===== src/rtl/pipe_stage_skid.sv =====
// -----------------------------------------------------------------------------
// pipe_stage_skid
//   IF/ID-class pipeline register carrying {pc, inst} with a valid/ready
//   handshake and a one-entry skid buffer. Because in_ready_o comes only from
//   registered state, the upstream stage can run one cycle ahead of a
//   downstream stall. The entry that arrives during that cycle is caught in
//   the skid register. Order is strictly FIFO. flush_i turns the stage into a
//   bubble. rst_i does the same and also clears the statistics counters.
//
//   Optional feature macro: PIPE_STAGE_STATS_EN
//     When it is defined, stall_cnt_o and flush_cnt_o are saturating counters.
//     When it is not defined, both ports are tied to 0 and no counter flops
//     exist.
//
// Ports
//   clk_i        clock, all state changes on posedge
//   rst_i        synchronous active-high reset (priority over everything)
//   flush_i      discard main and skid entries, output a bubble next cycle
//   stall_i      downstream not ready (out_ready = ~stall_i)
//   in_valid_i   upstream offers {pc_i, inst_i}
//   in_ready_o   stage can accept this cycle (state != FULL)
//   pc_i         upstream pc
//   inst_i       upstream instruction
//   out_valid_o  pc_o/inst_o hold a real entry
//   pc_o         held pc, 0 for a bubble
//   inst_o       held inst, NOP_INST for a bubble
//   stall_cnt_o  cycles with out_valid_o & stall_i
//   flush_cnt_o  cycles with flush_i asserted
// -----------------------------------------------------------------------------
module pipe_stage_skid #(
    parameter int                PC_W     = 32,
    parameter int                INST_W   = 32,
    parameter logic [INST_W-1:0] NOP_INST = '0,
    parameter int                CNT_W    = 16
) (
    input  logic              clk_i,
    input  logic              rst_i,
    input  logic              flush_i,
    input  logic              stall_i,
    input  logic              in_valid_i,
    output logic              in_ready_o,
    input  logic [PC_W-1:0]   pc_i,
    input  logic [INST_W-1:0] inst_i,
    output logic              out_valid_o,
    output logic [PC_W-1:0]   pc_o,
    output logic [INST_W-1:0] inst_o,
    output logic [CNT_W-1:0]  stall_cnt_o,
    output logic [CNT_W-1:0]  flush_cnt_o
);

    typedef enum logic [1:0] {
        EMPTY = 2'd0,
        BUSY  = 2'd1,
        FULL  = 2'd2
    } state_e;

    state_e            state_q;
    logic [PC_W-1:0]   main_pc_q;
    logic [INST_W-1:0] main_inst_q;
    logic [PC_W-1:0]   skid_pc_q;
    logic [INST_W-1:0] skid_inst_q;

    logic accept;
    logic drain;

    assign in_ready_o  = (state_q != FULL);
    assign out_valid_o = (state_q != EMPTY);
    assign accept      = in_valid_i & in_ready_o;
    assign drain       = out_valid_o & ~stall_i;

    // The main register drives the outputs directly. It is cleared to bubble
    // values every time the stage enters EMPTY, so an invalid output always
    // reads as {0, NOP_INST} and needs no output mux.
    assign pc_o   = main_pc_q;
    assign inst_o = main_inst_q;

    always_ff @(posedge clk_i) begin
        if (rst_i || flush_i) begin
            // An entry offered in this cycle is dropped, even with in_ready_o high.
            state_q     <= EMPTY;
            main_pc_q   <= '0;
            main_inst_q <= NOP_INST;
            skid_pc_q   <= '0;
            skid_inst_q <= NOP_INST;
        end else begin
            case (state_q)
                EMPTY: begin
                    // stall_i has no effect here: there is nothing to hold.
                    if (accept) begin
                        state_q     <= BUSY;
                        main_pc_q   <= pc_i;
                        main_inst_q <= inst_i;
                    end
                end
                BUSY: begin
                    if (accept && drain) begin
                        main_pc_q   <= pc_i;
                        main_inst_q <= inst_i;
                    end else if (accept) begin
                        // The downstream stalled after we had already said ready.
                        state_q     <= FULL;
                        skid_pc_q   <= pc_i;
                        skid_inst_q <= inst_i;
                    end else if (drain) begin
                        state_q     <= EMPTY;
                        main_pc_q   <= '0;
                        main_inst_q <= NOP_INST;
                    end
                end
                FULL: begin
                    if (drain) begin
                        state_q     <= BUSY;
                        main_pc_q   <= skid_pc_q;
                        main_inst_q <= skid_inst_q;
                        skid_pc_q   <= '0;
                        skid_inst_q <= NOP_INST;
                    end
                end
                default: begin
                    state_q     <= EMPTY;
                    main_pc_q   <= '0;
                    main_inst_q <= NOP_INST;
                end
            endcase
        end
    end

`ifdef PIPE_STAGE_STATS_EN
    function automatic logic [CNT_W-1:0] sat_inc(input logic [CNT_W-1:0] v);
        // Hold at all-ones instead of wrapping.
        if (&v) begin
            return v;
        end
        return v + {{(CNT_W-1){1'b0}}, 1'b1};
    endfunction

    logic [CNT_W-1:0] stall_cnt_q, stall_cnt_d;
    logic [CNT_W-1:0] flush_cnt_q, flush_cnt_d;

    always_comb begin
        stall_cnt_d = stall_cnt_q;
        flush_cnt_d = flush_cnt_q;
        if (out_valid_o && stall_i) begin
            stall_cnt_d = sat_inc(stall_cnt_q);
        end
        if (flush_i) begin
            flush_cnt_d = sat_inc(flush_cnt_q);
        end
    end

    always_ff @(posedge clk_i) begin
        if (rst_i) begin
            stall_cnt_q <= '0;
            flush_cnt_q <= '0;
        end else begin
            stall_cnt_q <= stall_cnt_d;
            flush_cnt_q <= flush_cnt_d;
        end
    end

    assign stall_cnt_o = stall_cnt_q;
    assign flush_cnt_o = flush_cnt_q;
`else
    assign stall_cnt_o = '0;
    assign flush_cnt_o = '0;
`endif

endmodule


===== config.mk =====
export PLATFORM = ihp-sg13g2
export DESIGN_NAME = pipe_stage_skid
export DESIGN_NICKNAME = d
export VERILOG_FILES = /design/src/rtl/pipe_stage_skid.sv
export SDC_FILE = /design/constraint.sdc
export NUM_CORES = 1
export LEC_CHECK = 0
export BUFFER_PORTS_ARGS = -buffer_cell sg13g2_buf_2
export CAP_MARGIN = 5
export CORE_UTILIZATION = 39
export CTS_CLUSTER_DIAMETER = 100
export DETAILED_ROUTE_END_ITERATION = 12
export PLACE_DENSITY = 0.68
export SYNTH_ARGS = -nofsm -noshare
export SYNTH_HDL_FRONTEND = slang
export SYNTH_SLANG_ARGS = --single-unit

===== constraint.sdc =====
create_clock -name clk_i -period 3.5 [get_ports clk_i]
set_clock_uncertainty 0.1 [all_clocks]
set_input_delay 1.05 -clock clk_i [delete_from_list [all_inputs] [get_ports clk_i]]
set_output_delay 1.05 -clock clk_i [all_outputs]
set_load 0.05 [all_outputs]

==> impl_metrics.toml, run 1 <==
[worst_setup_path]
worst_path_max_delay_cell = "nand2_1"
setup.worst_path.class = "in -> reg"
cp_slowest_stage_delay_ps = 270
critical_path.cell_chain = "buf_2 > buf_1 > nand2_2 > nand3_1 > nand2_1 > buf_1 > buf_1 > a221oi_1"
r2r_end = "pc_o[8]"
worstSetupEndpointType = "flip-flop"
cp-start-kind = "input port"
critPathBufInv = 4
reg2reg_slack_ps = 1600
cp_max_fo = 8
worst-path-stages = 8
crit_family = "buffers and inverters"
worstPathRequired_ps = 3620
r2r-start = "state_q[0]"
reg2reg_depth = 8
critical_path_arrival_ps = 2380
crit_top_cell = "buf_1"

[floorplanning]
start_util_pct = 40.3
std_cell_rows = 44
die_w_um = 206
die_h_um = 206
coreArea_sq_um = 28400
die-area_sq_um = 42600
io_pins = 167
taps = 0

[clock_network]
cts.sinks = 130
clk_path_buf_depth = 3
ctsHoldBuffers = 0
cts_buffers = 49
clk_latency_ps = 370
cts_setup_buffers = 0
clkTransAtPathRegs_ps = 20
cts_tree = "done"
cts-root-buf = "buf_8"
cts.repair.resized = 0
cts_htree_levels = 5

[run_status]
status = "complete, but fails checks"
violations = "max-fanout violations"

[global_route]
grt.total_usage_pct = 7.68
grt_pass1_vias = 5538
grt_util_metal4_pct = 0.0418
grtUsagemetal2_pct = 19.6
use_metal3_pct = 11.9
grt.overflow.total = 0
antenna_found_initial = 0
grt_pass1_wl_um = 37600
grt.busiest_layer = "Metal2"
grt_start_max_net_pins = 17

[routing]
post_drt_wl_per_cell_um = 26.5
drtAntennaViolNets = 0
drt-total-wl_um = 24500
firstDrtPassIters = 4
via_count = 5291
drc = 0
drtIter0Drc = 247
drt-vias-per-instance = 5.74

[sta]
fmax_mhz = 442
drv_fanout = 1
hold_viol = 0
fin_crit_sh_pct = 64.6
slew_violations = 0
fin_ws_ps = 1240
finalSetupViolCount = 0
layout_min_cycle_time_ps = 2260
max_slew_margin_pct = 85.8
rsz0062_at_grt = "false"
fin_setup_tns_ps = 0
holdWs_ps = 202
worst_pin_slew_ps = 356

[min_path]
hold_end = "skid_pc_q[7]"
hold_start = "skid_pc_q[7]"
hold_path_class = "reg -> reg"
whs_path_depth = 2

[cells_and_area]
fillerInstances = 1643
register_area_sq_um = 6370
area_growth_pct = 26.6
num_antenna_cells = 0
fin_nets = 991
multiInputGateArea_sq_um = 3530
drive_gt1_share_pct = 20.7

[yosys]
ys_seq_area_share_pct = 55.6
synth_area_leaders = "dfrbpq_1 56%, a22oi_1 12%, nor2_1 8.4%, a221oi_1 8.1%, buf_16 5.1%"
yosys-top-cells-count = "132 x nor2_1, 130 x dfrbpq_1, 128 x a22oi_1, 64 x a221oi_1, 46 x buf_1"
synth_xor_area_share_pct = 0
avgSynthCellArea_sq_um = 19.7
synth_comb_area_leader = "compound AO/OA/AOI/OAI gates"
yosysMostFrequentCell = "nor2_1"
synthSimpleGateAreaFrac_pct = 9.90
ys_ff_latch = 130
synth_cell_type_count = 27
synthFlopType = "dfrbpq_1"
ys_warn_count = 1
yosysTopAreaCellShare_pct = 55.6
synth_mux_area_share_pct = 0
synth_area_sq_um = 11500
syn-instance-count = 582
synth_top_cell_by_area = "dfrbpq_1"
synth_compound_gate_area_share_pct = 20.8

[placement]
dp_hpwl_um = 19100
place_ws_ps = 882
place_congestion = 0.527
io_buffers = 134

[power]
ir_drop_uv = 3890
total_power_uw = 4280
powerDensity_nw_per_um2 = 295
leakagePower_uw = 0.952

[job]
cap_violations = 0
[sequential cells by signal, summed over array words and instances, names as in the netlist]
register / cells
skid_pc_q: 32
state_q: 2
skid_inst_q: 32
pc_o: 32
inst_o: 32
[worst max path at each step]
stage	end	slack (ps)	start
after CTS	inst_o[2]	1260	stall_i
after detailed placement	inst_o[2]	880	stall_i
after floorplan	inst_o[0]	1580	stall_i
final	inst_o[2]	1240	stall_i
after global placement	pc_o[22]	950	stall_i
after global routing	inst_o[2]	1130	stall_i
[through the flow]
| step | util (%) | cells | instance area [sq um] |
|---|---|---|---|
| after floorplan | - | 742 | 12600 |
| after global placement | 45.7 | 871 | 13000 |
| after detailed placement | 45.7 | 871 | 13000 |
| after CTS | 51.0 | 922 | 14500 |
| after global routing | 51.0 | 922 | 14500 |
| final | 51.0 | 922 | 14500 |
[routing by layer]
layer	part of all wire (%)	routed length [um]
Metal2	55	13400
Metal3	43	10500
Metal4	2.1	506
Metal5	0.0041	1
[report_power, final]
group / internal [uW] / switching (uW)
registers: 2070 / 15.2
clock network: 1350 / 536
logic: 83.0 / 224
[cell usage in the layout, fill, tap and decap left out, types with 4 or more instances in the layout]
master | netlist | layout
a21oi_1 | 4 | 4
a221oi_1 | 64 | 64
a22oi_1 | 128 | 128
buf_1 | 46 | 92
buf_16 | 13 | 16
buf_2 | 14 | 135
buf_8 | 12 | 33
dfrbpq_1 | 130 | 130
inv_1 | 3 | 5
nor2_1 | 132 | 132
tiehi | 1 | 130
tielo | 1 | 32
[worst reg2reg max path, stage by stage (launching register included)]
cell and delay (ps):
dfrbpq_1 220, nor2b_2 200, buf_1 220, buf_1 210, buf_1 180, buf_1 150, buf_1 200, a22oi_1 120
a221oi_1 160
[final cells by class]
cell class | count | area share (%)
inverter | 3 | 0.113
tie | 162 | 8.10
clock inverter | 2 | 0.0750
timing repair buffer | 228 | 13.1
clock buffer | 49 | 10.4
sequential | 130 | 43.9
multi-input combinational | 348 | 24.3
[kinds of logic after synthesis]
| group | count (synthesis) |
|---|---|
| other cells | 2 |
| compound gates | 199 |
| simple gates | 149 |
| flops | 130 |
| buf+inv | 102 |
No activity file was read; power rests on OpenSTA's default activity.
==> run 2: changes to the inputs <==
--- a/config.mk
+++ b/config.mk
@@ -10,7 +10,7 @@
 export CORE_UTILIZATION = 39
 export CTS_CLUSTER_DIAMETER = 100
 export DETAILED_ROUTE_END_ITERATION = 12
-export PLACE_DENSITY = 0.68
+export PLACE_DENSITY = 0.7
 export SYNTH_ARGS = -nofsm -noshare
 export SYNTH_HDL_FRONTEND = slang
 export SYNTH_SLANG_ARGS = --single-unit
==> constraint.sdc (replaced) <==
create_clock -name clk_i -period 1.8 [get_ports clk_i]
set_clock_uncertainty 0.1 [all_clocks]
set_input_delay 0.54 -clock clk_i [delete_from_list [all_inputs] [get_ports clk_i]]
set_output_delay 0.54 -clock clk_i [all_outputs]
set_load 0.05 [all_outputs]
==> impl_metrics.toml, run 2 (synthesis gave the netlist of run 1 again) <==
[power]
p_switching_uw = 1540
leakagePower_uw = 0.934
internal_power_uw = 6830
switching_share_pct = 18.4
pwr-share-comb_pct = 7.5
clkPwrFrac_pct = 44.2
powerDensity_nw_per_um2 = 565
ir_drop_uv = 4310
pwr-share-seq_pct = 48.3

[cells_and_area]
fin_nets = 1010
drive_gt1_share_pct = 23.9
final_util_pct = 52.1
stdcell_count = 941
num_antenna_cells = 0
stdcell_area_sq_um = 14800
fillerInstances = 1638
area_growth_pct = 29.2
layout_common_cells = "155 x buf_2, 132 x nor2_1, 130 x dfrbpq_1, 130 x tiehi, 128 x a22oi_1"
final_common_cell = "buf_2"

[placement]
dp_hpwl_um = 19500
place_congestion = 0.519
io_buffers = 134
placed_cells = 890
placed_cell_area_sq_um = 13300

[global_route]
antenna_found_initial = 0
grt_pass1_wl_um = 39300
grt_start_max_net_pins = 17
grt_pass1_vias = 5809
grt.overflow.total = 0
grt.total_usage_pct = 8.02

[floorplanning]
die_w_um = 206
die-area_sq_um = 42600
die_h_um = 206
std_cell_rows = 44
coreArea_sq_um = 28400
taps = 0
io_pins = 167
start_util_pct = 40.3

[worst_setup_path]
setup.worst_path.class = "reg -> out"
cp_max_fo = 7
cp-start-kind = "flip-flop"
crit_family = "buffers and inverters"
r2r-start = "state_q[0]"
r2r_end = "pc_o[7]"
critical_path.cell_chain = "buf_1 > or2_1 > buf_2"
critPathBufInv = 2
reg2reg_slack_ps = 400
worst-path-stages = 3
worstSetupEndpointType = "output port"
cp_slowest_stage_delay_ps = 250
worstPathRequired_ps = 1160
reg2reg_depth = 6
critical_path_arrival_ps = 1050
worst_path_max_delay_cell = "dfrbpq_1"

[clock_network]
clkTransAtPathRegs_ps = 20
cts_setup_buffers = 0
cts.sinks = 130
cts.repair.resized = 0
cts_buffers = 49
clk_latency_ps = 370
cts_tree = "done"
clk_path_buf_depth = 3
cts_htree_levels = 5
ctsHoldBuffers = 0
cts-root-buf = "buf_8"

[run_status]
status = "complete, but fails checks"
violations = "max-fanout violations"

[min_path]
hold_start = "skid_pc_q[7]"
hold_end = "skid_pc_q[7]"
whs_path_depth = 2
hold_path_class = "reg -> reg"

[sta]
fin_crit_sh_pct = 94.1
hold_viol = 0
holdWs_ps = 202
worst_pin_slew_ps = 220
finalSetupViolCount = 0
slew_violations = 0
fmax_mhz = 591
max_slew_margin_pct = 91.2
rsz0062_at_grt = "false"
drv_fanout = 1
layout_min_cycle_time_ps = 1690
fin_setup_tns_ps = 0

[routing]
firstDrtPassIters = 4
drc = 0
drt-total-wl_um = 25400
via_count = 5368
post_drt_wl_per_cell_um = 27.0
drtIter0Drc = 263
drtAntennaViolNets = 0
drt-vias-per-instance = 5.70

[job]
cap_violations = 0
## run 2: layout make-up
type	count	area, sq um	share of cell area, %
sequential	130	6370	43.0
multi-input combinational	348	3530	23.8
timing repair buffer	247	2210	14.9
clock buffer	49	1500	10.2
tie	162	1180	7.94
inverter	3	16.3	0.110
clock inverter	2	10.9	0.0735
## run 2: worst min-delay path: stages (launching register included)
cell and delay, ps:
dfrbpq_1 170, a22oi_1 60, nor2_1 40
## run 2: worst max-delay path by stage
stage,startpoint,end,slack [ps]
after CTS,state_q[0],out_valid_o,90
after global placement,stall_i,pc_o[7],120
final,state_q[0],out_valid_o,110
after floorplan,stall_i,inst_o[0],390
after global routing,state_q[0],out_valid_o,40
after detailed placement,stall_i,pc_o[7],60
## run 2: per-layer routing
layer   GRT usage (%)  wire (um)
Metal5              0          0
Metal4         0.0418        419
Metal3           12.8      11100
Metal2           20.0      13800
## run 2: power by group through the flow
stage / clock [uW] / combinational (uW) / sequential [uW]
finish: 3700 / 625 / 4050
global route: 3900 / 677 / 4050
CTS: 3740 / 616 / 4050
detailed placement: 0 / 613 / 4080
global placement: 0 / 612 / 4080
floorplan: 0 / 349 / 4190
## run 2: stage by stage
| step | setup WS [ps] | total power [uW] |
|---|---|---|
| after floorplan | 385 | 4540 |
| after global placement | 116 | 4690 |
| after detailed placement | 64.1 | 4690 |
| after CTS | 87.7 | 8410 |
| after global routing | 39.3 | 8630 |
| final | 107 | 8370 |
